### src/rtl/scan_decoder.sv
// scan_decoder: registered one-hot decoder with enable; direct-address and auto-scan modes.
// Define DEC_ACTIVE_LOW_EN to drive F as active-low selects (idx and step unaffected).
module scan_decoder #(
    parameter int unsigned AW       = 3,
    parameter int unsigned PRESCALE = 4
) (
    input  logic              clk,
    input  logic              rst_n,
    input  logic              E,
    input  logic              mode,
    input  logic [AW-1:0]     A,
    input  logic [AW-1:0]     scan_last,
    output logic [2**AW-1:0]  F,
    output logic [AW-1:0]     idx,
    output logic              step
);

    localparam int unsigned NO = 2 ** AW;
    localparam int unsigned PW = $clog2(PRESCALE) + 1;
    localparam logic [PW-1:0] PreMax = PW'(PRESCALE - 1);

`ifdef DEC_ACTIVE_LOW_EN
    localparam logic [NO-1:0] FOff = '1;
`else
    localparam logic [NO-1:0] FOff = '0;
`endif

    typedef enum logic [1:0] {
        StIdle,
        StDirect,
        StScan
    } state_t;

    state_t          state_q, state_d;
    logic [PW-1:0]   pre_q, pre_d;
    logic [AW-1:0]   idx_q, idx_d;
    logic [NO-1:0]   f_q, f_d;
    logic            step_q, step_d;
    logic [AW-1:0]   idx_adv;

    function automatic logic [NO-1:0] onehot(input logic [AW-1:0] i);
        logic [NO-1:0] v;
        v    = '0;
        v[i] = 1'b1;
        return v;
    endfunction

    // idx + 1 wraps naturally in AW bits; a lowered scan_last also forces a wrap.
    assign idx_adv = (idx_q >= scan_last) ? '0 : idx_q + AW'(1);

    always_comb begin
        state_d = state_q;
        pre_d   = pre_q;
        idx_d   = idx_q;
        f_d     = f_q;
        step_d  = 1'b0;
        if (!E) begin
            state_d = StIdle;
            pre_d   = '0;
            f_d     = FOff;
        end else if (!mode) begin
            state_d = StDirect;
            pre_d   = '0;
            idx_d   = A;
            f_d     = onehot(A) ^ FOff;
        end else begin
            state_d = StScan;
            unique case (state_q)
                StScan: begin
                    if (pre_q == PreMax) begin
                        pre_d  = '0;
                        idx_d  = idx_adv;
                        f_d    = onehot(idx_adv) ^ FOff;
                        step_d = 1'b1;
                    end else begin
                        pre_d = pre_q + PW'(1);
                    end
                end
                default: begin
                    // Fresh scan entry always restarts at index 0.
                    pre_d = '0;
                    idx_d = '0;
                    f_d   = onehot('0) ^ FOff;
                end
            endcase
        end
    end

    always_ff @(posedge clk or negedge rst_n) begin
        if (!rst_n) begin
            state_q <= StIdle;
            pre_q   <= '0;
            idx_q   <= '0;
            f_q     <= FOff;
            step_q  <= 1'b0;
        end else begin
            state_q <= state_d;
            pre_q   <= pre_d;
            idx_q   <= idx_d;
            f_q     <= f_d;
            step_q  <= step_d;
        end
    end

    assign F    = f_q;
    assign idx  = idx_q;
    assign step = step_q;

endmodule
### config.mk
export PLATFORM = ihp-sg13g2
export DESIGN_NAME = scan_decoder
export DESIGN_NICKNAME = d
export VERILOG_FILES = /design/src/rtl/scan_decoder.sv
export SDC_FILE = /design/constraint.sdc
export NUM_CORES = 1
export LEC_CHECK = 0
export BUFFER_PORTS_ARGS = -buffer_cell sg13g2_buf_2
export CORE_AREA = 18 18 81 84
export CTS_CLUSTER_SIZE = 7
export DETAILED_ROUTE_END_ITERATION = 10
export DIE_AREA = 0 0 99 102
export GPL_TIMING_DRIVEN = 0
export HOLD_SLACK_MARGIN = 0.03
export PLACE_DENSITY = 0.72
export RECOVER_POWER = 100
export SYNTH_ARGS = -nofsm -noshare
export SYNTH_HDL_FRONTEND = slang
export SYNTH_SLANG_ARGS = --single-unit
export TNS_END_PERCENT = 1
### constraint.sdc
create_clock -name clk -period 2.1 [get_ports clk]
set_input_delay 0.42 -clock clk [delete_from_list [all_inputs] [get_ports clk]]
set_output_delay 0.42 -clock clk [all_outputs]
set_load 0.005 [all_outputs]
After elaboration in Yosys (flattened, before gate mapping):

Cells that the tools add are included.

* add/subtract/negate cells: 2
* multiply operators: 0
* divide/modulo/power cells: 0
* magnitude comparators: 5
* equality and inequality tests: 4
* shifts and indexed selects: 0
* mux-type cells: 22
* bitwise logic cells: 0
* reductions and logical operators: 3

Operator list (count)
* 8-bit 2-to-1 mux: 4
* 3-bit 2-to-1 mux: 8
* 3-bit by 4-bit < comparator with 1-bit output, second input constant: 2
* 3-bit by 1-bit adder with 3-bit output, second input constant: 2
* 1-bit demux with 3-bit select: 2
* 3-bit by 1-bit >= comparator with 1-bit output, second input constant: 2
* 1-bit 2-to-1 mux: 6
* 2-bit 2-to-1 mux: 2
* 4-bit inequality test, second input constant: 1
* 3-bit by 2-bit == test with 1-bit output, second input constant: 1
* 3-bit >= comparator: 1
* 3-bit inequality test, second input constant: 1
* 2-bit == test, second input constant: 1
* 1-bit logical AND: 2
* 2-bit AND reduction: 1

* flip-flop bits (word level): 17
* latch bits: 0
* bits in writable memories: 0
* ROM bits: 0
* input bits: 10
* output and inout bits: 12
* word-level logic and storage cells: 41
* memories: 0

Longest topological paths before layout:

Gate-level depths: netlist of run 1.

* word-level depth: 10
* gate-level depth with buffers: 6
* gate-level depth less buffers: 5

Worst setup path before layout of run 1:

No wires, ideal clock.

* path type: input port to flip-flop
* from: input port scan_last[0]
* to: register f_q[1] (netlist: F[1])
* setup time: 0.130 ns
* data arrival time: 0.968 ns
* required time: 1.970 ns
* path slack: 1.001 ns
* stages on the path: 5
* buffers on the path: 0
* cells stage by stage: nand2b_2 a221oi_1 or3_2 nand4_1 o21ai_1

* longest elaborated chain between the ends: 10
* elaborated cells between the ends (all ways): 11
* classes of those cells: order compare (3); mux (7); reduce/logical (1)

RTL lines
* from (decl): RTL line 12 `input logic [AW-1:0] scan_last,`
* 3-bit >= comparator (*): RTL line 49 `assign idx_adv = (idx_q >= scan_last) ? '0 : idx_q + AW'(1);`
* 3-bit 2-to-1 mux (*): RTL line 49
* 3-bit by 4-bit < comparator with 1-bit output (implied by the code) / 3-bit by 1-bit >= comparator with 1-bit output (equally long branches): RTL line 44 `v[i] = 1'b1;`
* 1-bit logical AND (implied by the code): RTL line 44
* 1-bit 2-to-1 mux (implied by the code): RTL line 44
* 1-bit demux with 3-bit select (*): RTL line 44
* 8-bit 2-to-1 mux (*): RTL line 70 `if (pre_q == PreMax) begin`
* 8-bit 2-to-1 mux (*): RTL line 68 `unique case (state_q)`
* 8-bit 2-to-1 mux (*): RTL line 61 `end else if (!mode) begin`
* 8-bit 2-to-1 mux (*): RTL line 57 `if (!E) begin`
* to (signal assigned): RTL line 94 `f_q <= FOff;`
* to (decl): RTL line 37 `logic [NO-1:0] f_q, f_d;`

Mark *: on every way between the ends. The rest lies on a longest branch, timed or not. The select of a mux whose other input is x is not followed.
A chain may end at the register's enable or synchronous reset.

Worst setup path after layout of run 1:

* from: input port E
* to: register f_q[4] (netlist: F[4])

* longest elaborated chain between the ends: 1
* elaborated cells between the ends (all ways): 2
* classes of those cells: eq/ne (1); mux (1)

RTL lines
* from (decl): RTL line 9 `input logic E,`
* 4-bit inequality test (no source line) / 8-bit 2-to-1 mux (equally long branches)

Parallel ways exist; a longest one is shown, timed or not.

==> results of run 1 <==
-- worst max-delay path: stages --
cell     delay [ns]
buf_1          0.11
and2_1         0.14
nand2_1        0.16
nor2_1         0.18
buf_1          0.21
mux2_1         0.19
-- state kept, by name, indices dropped and copies added (netlist names) --
name and flops:
F 8, idx 3, pre_q 3, state_q 2
step 1
-- cell families after synthesis --
group,Yosys count
mux,2
simple gates,48
xor+xnor,1
flops,17
compound gates,22
buf+inv,10
-- cell type report --
class                           count  area share [%]
Clock buffer                        5            2.41
Timing Repair Buffer               26            10.7
Inverter                            8            2.32
Multi-Input combinational cell     73            38.2
Sequential cell                    17            44.3
Buffer                              2            1.16
Clock inverter                      3           0.869
-- cell usage after synthesis --
| cell | number |
|---|---|
| a22oi_1 | 4 |
| inv_1 | 8 |
| nor2b_2 | 2 |
| nor2_1 | 7 |
| and4_1 | 1 |
| dfrbpq_1 | 17 |
| nand2_2 | 1 |
| nand2_1 | 11 |
| a21oi_1 | 5 |
| nor3_1 | 3 |
| mux2_1 | 2 |
| buf_2 | 1 |
| nand3b_1 | 2 |
| or3_2 | 1 |
| nor2b_1 | 6 |
| o21ai_1 | 7 |
| nand3_1 | 3 |
| and2_1 | 4 |
| a221oi_1 | 5 |
| nand4_1 | 3 |
| xnor2_1 | 1 |
| a21o_1 | 1 |
| nor2_2 | 2 |
| buf_4 | 1 |
| nand2b_2 | 1 |
| or2_1 | 1 |
-- stage by stage --
stage / utilization, % / power, µW / std cells / setup WS, ns
2_1_floorplan: - / 500 / 100 / 1.00
3_3_place_gp: 45.5 / 528 / 121 / 0.824
3_5_place_dp: 46.4 / 533 / 126 / 0.747
4_1_cts: 47.9 / 653 / 134 / 0.939
5_1_grt: 46.9 / 673 / 134 / 0.676
6_report: 46.9 / 645 / 134 / 0.759
-- worst max path at each step --
stage                 start  endpoint  slack, ns
4_1_cts                   E      F[4]       0.94
3_3_place_gp              E      F[3]       0.82
3_5_place_dp              E      F[4]       0.75
5_1_grt                   E      F[6]       0.68
2_1_floorplan  scan_last[0]      F[1]       1.00
6_report                  E      F[4]       0.76
-- routing by layer --
metal	share of wire, %	wire (µm)	GRT usage [%]
Metal3	39	1240	6.58
Metal4	2.6	81	0
Metal2	58	1830	13.4
Metal5	0	0	0
-- power groups by stage --
stage               Clock, µW  Sequential [µW]  Combinational [µW]
floorplan                   0              461                39.2
global placement            0              461                67.0
detailed placement          0              461                71.6
CTS                       126              454                72.2
global route              143              454                76.2
finish                    122              454                68.3
==> flow_summary.toml, run 1 <==
[placement]
place_congestion = 0.468
port_buffers = 21
placedInstanceArea_um2 = 1860
dp_hpwl_um = 2590

[timing]
fin_tns_setup_ns = 0
rsz0062_at_grt = "no"
tightestPinTransition_ns = 0.221
maxSlewHeadroom_pct = 91.2
whs_ns = 0.285
skew_ns = 0.00313
slew_viol_final = 0
fin_crit_ns = 1.34
setup_viol = 0
drv_fanout = 0
fmax_ghz = 0.746
finalCritPeriodShare_pct = 63.8
hold_violations = 0

[final_layout]
drive_above_1_share_pct = 11.9
finalNetCount = 143
postLayoutCellArea_um2 = 1880
register_area_um2 = 833
multi_input_area_um2 = 719
fill_cells = 272
antenna_cells = 0
final_cell_mix = "buf_1 (20), dfrbpq_1 (17), nand2_1 (12), buf_2 (12), inv_1 (11)"
final_common_cell = "buf_1"
area_delta_synth_final_pct = 15.1

[synth]
synth_xor_area_share_pct = 0.889
synth_area_leaders = "dfrbpq_1 (51%), nand2_1 (4.9%), a221oi_1 (4.4%)"
synth_comb_area_leader = "simple AND/OR/NAND/NOR gates"
yosysSeqAreaShare_pct = 51.0
syn-cell-area_um2 = 1630
synth_fp_nets = 110
synth_area_leader_cell = "dfrbpq_1"
syn_inst = 100
syn_avg_cell_area_um2 = 16.3
synthSimpleGateAreaFrac_pct = 27.2
synth_compound_area_share_pct = 14.5
ys_seq_elements = 17
synth.area.mux_share_pct = 2.22
yosys_warnings = 1
synth_top_area_share_pct = 51.0
netlist-cell-type-count = 26

[routing]
num_vias = 803
drcViolationCount = 0
first_pass_iters = 4
routed_wl_um = 3150
vias_per_cell = 5.99
ant_nets = 0
routedWlPerCell_um = 23.5
drt_iter0_markers = 86

[floorplanning]
rows = 17
die-area_um2 = 10100
die_w_um = 99
tap_cells = 0
io-pin-count = 22
core_um2 = 4010
fp.dieH_um = 102
initial_utilization_pct = 40.7

[setup_path]
arrival_ns = 1.41
rrSetupSlack_ns = 0.83
start_kind = "input port"
reg2reg_to = "F[4]"
path_class = "in -> reg"
critical_path.endpoint_type = "flip-flop"
r2r-start = "state_q[1]"
cp_max_fo = 8
required_ns = 2.17
rr_worst_depth = 5

[power_and_ir_drop]
seqPwrFrac_pct = 70.4
p_leak_uw = 0.134
ir_worst_vdd_v = 0.000857
p_switching_uw = 116
intPower_uw = 529
clock_power_share_pct = 19.0
switching_share_pct = 17.9
p_comb_share_pct = 10.6
p_per_area_nw_per_um2 = 343

[clocking]
clk_pin_slew_ns = 0.05
insertion_delay_ns = 0.19
cts_tree = "done"
ctsResizeCount = 0
cts.htree.levels = 2
cts_max_path_buffers = 2
post_cts.repair.setup_buffers = 0
cts_hold_buf = 0
cts_sinks = 17
cts_inserted_buffers = 5
cts_root_buf = "buf_2"

[hold_path]
holdPathStages = 1
hp-start = "pre_q[0]"
min_delay_worst_endpoint = "pre_q[0]"
hp-class = "reg -> reg"

[global_route]
grt_pass1_wl_um = 5130
overflow = 0
track_usage_pct = 4.82
antenna_found_initial = 0
grt_max_degree = 9
grt_pass1_vias = 831

[run_status]
status = "completed"

[run]
maxCapViolations = 0
Note: power is estimated with default switching activity, not from simulation.
==> inputs of run 2 (changes only) <==
- ABC_AREA: not set -> 1
- PLACE_DENSITY: 0.72 -> 0.74
- clock period: 2.1 -> 1.4 ns (I/O delays scaled with it)
==> flow_summary.toml, run 2 <==
[final_layout]
drive_above_1_share_pct = 15.5
antenna_cells = 0
final_util_pct = 48.5
fill_cells = 261
fin_cells = 155
finalNetCount = 164
area_delta_synth_final_pct = 13.8
final_cell_mix = "nand2_1 (31), buf_1 (18), dfrbpq_1 (17), inv_1 (16), nor2_1 (15)"
final_common_cell = "nand2_1"
postLayoutCellArea_um2 = 1940
largest_reg_flops = 8

[synth]
synth_top_area_share_pct = 48.8
synth.most_common_cell = "nand2_1"
syn_avg_cell_area_um2 = 13.9
synth.area.mux_share_pct = 0
synth_compound_area_share_pct = 7.43
synth_common_cells = "nand2_1 (29), dfrbpq_1 (17), nor2_1 (15)"
synthSimpleGateAreaFrac_pct = 35.4
ys_seq_elements = 17
synth_comb_area_leader = "simple AND/OR/NAND/NOR gates"
yosysSeqAreaShare_pct = 48.8
synth_area_leader_cell = "dfrbpq_1"
netlist-cell-type-count = 19
synth_xor_area_share_pct = 1.70
yosys_warnings = 1
syn_inst = 123
synth_fp_nets = 133
synth_area_leaders = "dfrbpq_1 (49%), nand2_1 (12%), nor2_1 (6.4%)"
syn-cell-area_um2 = 1710
synth_ff_type = "dfrbpq_1"

[routing]
ant_nets = 0
num_vias = 821
drt_iter0_markers = 35
routedWlPerCell_um = 19.4
first_pass_iters = 4
routed_wl_um = 3010
drcViolationCount = 0
vias_per_cell = 5.30

[clocking]
cts_hold_buf = 0
cts.htree.levels = 2
insertion_delay_ns = 0.19
clk_pin_slew_ns = 0.06
cts_root_buf = "buf_2"
cts_max_path_buffers = 2
post_cts.repair.setup_buffers = 0
cts_inserted_buffers = 5
ctsResizeCount = 0
cts_tree = "done"
cts_sinks = 17

[floorplanning]
initial_utilization_pct = 42.6
io-pin-count = 22
die_w_um = 99
core_um2 = 4010
fp.dieH_um = 102
tap_cells = 0
rows = 17
die-area_um2 = 10100

[placement]
dp_hpwl_um = 2400
dp_slack_ns = 0.282
dpl.cell_count = 147
place_congestion = 0.476
port_buffers = 21
placedInstanceArea_um2 = 1920

[power_and_ir_drop]
ir_worst_vdd_v = 0.00395
p_leak_uw = 0.133
p_per_area_nw_per_um2 = 511

[global_route]
grt_pass1_wl_um = 5190
antenna_found_initial = 0
grt_pass1_vias = 918
overflow = 0
grt_max_degree = 9
top_usage_layer = "Metal2"
gr-usage-metal3_pct = 6.65
track_usage_pct = 4.74
use_metal4_pct = 0
use_metal2_pct = 12.9

[setup_path]
critical_path.endpoint_type = "flip-flop"
rr_worst_depth = 9
arrival_ns = 1.21
critical_path.startpoint = "state_q[1]"
required_ns = 1.47
cp_slowest_cell = "dfrbpq_1"
cp_max_fo = 8
slowest_delay_ns = 0.18
r2r-start = "state_q[1]"
path_class = "reg -> reg"
path_cells = "nor2b_1 -> nand2_1 -> inv_4 -> nand2_2 -> nor2_2 -> buf_1 -> inv_2 -> nor2_1 -> a21oi_1"
start_kind = "flip-flop"

[timing]
fmax_ghz = 0.881
timing.final.ws_setup_ns = 0.265
maxSlewHeadroom_pct = 91.0
tightestPinTransition_ns = 0.224
finalCritPeriodShare_pct = 81.1
setup_viol = 0
skew_ns = 0.00544
fin_tns_setup_ns = 0
drv_fanout = 0
hold_violations = 0
fin_crit_ns = 1.14
slew_viol_final = 0
rsz0062_at_grt = "no"

[hold_path]
hp-start = "E"
holdPathStages = 3
hp-class = "in -> reg"

[run_status]
status = "completed"

[run]
maxCapViolations = 0
## run 2: power by group
part | internal (µW) | switching, µW
Combinational | 44.8 | 72.9
Clock | 77.3 | 111
Sequential | 677 | 11.2
## run 2: kinds of logic after synthesis
family / after synthesis
and+or+nand+nor: 73
xor gates and xnor gates: 2
DFF: 17
buffers and inverters: 18
AOI/OAI and AO/OA: 13
## run 2: path summary, 6_finish.rpt
check / to / slack, ns
worst min-delay path: state_q[1] / 0.27
worst max-delay path: F[4] / 0.26
max in group asynchronous: pre_q[2] / 0.54
worst min register to register: pre_q[2] / 0.28
worst max register to register: F[4] / 0.26
min in group asynchronous: idx[2] / 0.31
## run 2: through the flow
stage	hold slack, ns	power [µW]
floorplan	0.244	772
global placement	0.253	816
detailed placement	0.269	822
CTS	0.251	1010
global route	0.272	1040
finish	0.273	994
## run 2: final cells by class
cell class / count / area [µm²] / area share, %
Sequential cell: 17 / 833 / 42.9
Clock buffer: 5 / 45.4 / 2.33
Timing Repair Buffer: 24 / 185 / 9.52
Clock inverter: 3 / 16.3 / 0.840
Multi-Input combinational cell: 88 / 749 / 38.6
Inverter: 18 / 114 / 5.88
## run 2: layer usage
metal	part of all wire (%)	routed length, µm
Metal2	58	1740
Metal3	41	1250
Metal4	0.86	26
Metal5	0	0
## run 2: critical path: cells and delay by family (launching register included)
kind	cells	cell delay, ns
AO/OA/AOI/OAI	1	0.04
AND/OR/NAND/NOR	5	0.51
flip-flops	1	0.18
buffers and inverters	3	0.30
==> inputs of run 3 (changes only) <==
- clock period: 1.4 -> 1.1 ns (I/O delays scaled with it)
==> flow_summary.toml, run 3 (synthesized netlist as in run 2, its figures left out) <==
[power_and_ir_drop]
p_comb_share_pct = 12.4
clock_power_share_pct = 18.7
p_per_area_nw_per_um2 = 648
p_switching_uw = 250
ir_worst_vdd_v = 0.00505
p_leak_uw = 0.132
switching_share_pct = 19.6
intPower_uw = 1030
seqPwrFrac_pct = 68.9

[clocking]
cts_root_buf = "buf_2"
insertion_delay_ns = 0.19
ctsResizeCount = 0
clk_pin_slew_ns = 0.06
cts.htree.levels = 2
cts_sinks = 17
cts_tree = "done"
cts_hold_buf = 0
cts_inserted_buffers = 5
post_cts.repair.setup_buffers = 0
cts_max_path_buffers = 2

[setup_path]
required_ns = 1.18
r2r-start = "idx[0]"
critical_path.endpoint_type = "flip-flop"
rrSetupSlack_ns = 0.09
reg2reg_to = "F[3]"
rr_worst_depth = 11
cp_max_fo = 7
path_class = "reg -> reg"
arrival_ns = 1.08
start_kind = "flip-flop"

[timing]
timing.final.ws_setup_ns = 0.0919
fin_tns_setup_ns = 0
tightestPinTransition_ns = 0.226
hold_violations = 0
finalCritPeriodShare_pct = 91.6
rsz0062_at_grt = "no"
maxSlewHeadroom_pct = 91.0
slew_viol_final = 0
fin_crit_ns = 1.01
drv_fanout = 0
setup_viol = 0
fmax_ghz = 0.992
skew_ns = 0.00408

[global_route]
overflow = 0
grt_max_degree = 9
grt_pass1_vias = 918
antenna_found_initial = 0
grt_pass1_wl_um = 5190
track_usage_pct = 4.74

[hold_path]
min_delay_worst_endpoint = "state_q[1]"
hp-start = "E"
holdPathStages = 3
hp-class = "in -> reg"

[floorplanning]
fp.dieH_um = 102
tap_cells = 0
io-pin-count = 22
core_um2 = 4010
rows = 17
die-area_um2 = 10100
die_w_um = 99
initial_utilization_pct = 42.6

[routing]
routed_wl_um = 3050
num_vias = 842
drt_iter0_markers = 45
first_pass_iters = 4
ant_nets = 0
vias_per_cell = 5.43
routedWlPerCell_um = 19.7
drcViolationCount = 0

[final_layout]
final_cell_mix = "nand2_1 (30), inv_1 (16), nor2_1 (15)"
finalNetCount = 164
fill_cells = 257
drive_above_1_share_pct = 22.6
antenna_cells = 0
area_delta_synth_final_pct = 15.5
largest_reg_flops = 8
final_common_cell = "nand2_1"

[run]
maxCapViolations = 0

[placement]
dp_hpwl_um = 2400
place_congestion = 0.476
dp_slack_ns = 0.0416
port_buffers = 21

[run_status]
status = "completed"
[run 3: changes by cell type in the layout (fill, tap and decap cells not counted)]
cell      before  now
nor2b_2        0    3
inv_2          3    4
nor2b_1        4    1
dfrbpq_1      17   14
buf_1         18   14
inv_4          2    1
buf_2         11   14
dfrbpq_2       0    3
buf_4          0    1
nand2_2        5    6
nand2_1       31   30
[run 3: worst max-delay path by stage]
stage,from,to,slack [ns],cells past startpoint
floorplan,idx[2],F[3],0.23,11
global placement,scan_last[2],F[3],0.11,11
detailed placement,mode,F[4],0.04,9
CTS,state_q[1],F[6],0.03,9
global route,idx[1],F[5],0.004,11
finish,idx[0],F[3],0.09,11
[run 3: layout make-up]
cell class	count	area (µm²)	share of cell area [%]
sequential	17	838	42.5
clock buffer	5	45.4	2.30
inverter	18	111	5.61
multi-input combinational	88	764	38.7
clock inverter	3	16.3	0.828
timing repair buffer	24	198	10.0
[run 3: routing by layer]
| metal | routed length (µm) | GRT usage, % |
|---|---|---|
| Metal5 | 0 | 0 |
| Metal4 | 37 | 0 |
| Metal3 | 1250 | 6.65 |
| Metal2 | 1760 | 12.9 |
[run 3: critical path, cell delays in order, from the launching register on]
cell      delay, ns
dfrbpq_2       0.21
inv_2          0.05
nand2_2        0.04
nand2_1        0.06
nand2_2        0.06
nand2_2        0.07
nand2_1        0.11
nor2b_2        0.09
nand2_1        0.07
nand2_1        0.04
nand2_1        0.05
nand2_1        0.04
[run 3: power groups by stage]
stage	clock network [µW]	logic (µW)	registers, µW
after floorplan	0	93.7	889
after global placement	0	150	888
after detailed placement	0	157	889
after CTS	250	158	876
after global routing	278	179	880
final	239	159	880
[run 3: per-stage QoR]
step           hold slack [ns]  std cells  utilization (%)  total power [µW]  cell area, µm²
3_5_place_dp             0.269        147             47.9              1050            1920
6_report                 0.215        155             49.2              1280            1970
5_1_grt                  0.212        155             49.2              1340            1970
2_1_floorplan            0.244        123                -               982            1710
4_1_cts                  0.191        155             49.4              1280            1980
3_3_place_gp             0.253        144             47.3              1040            1900
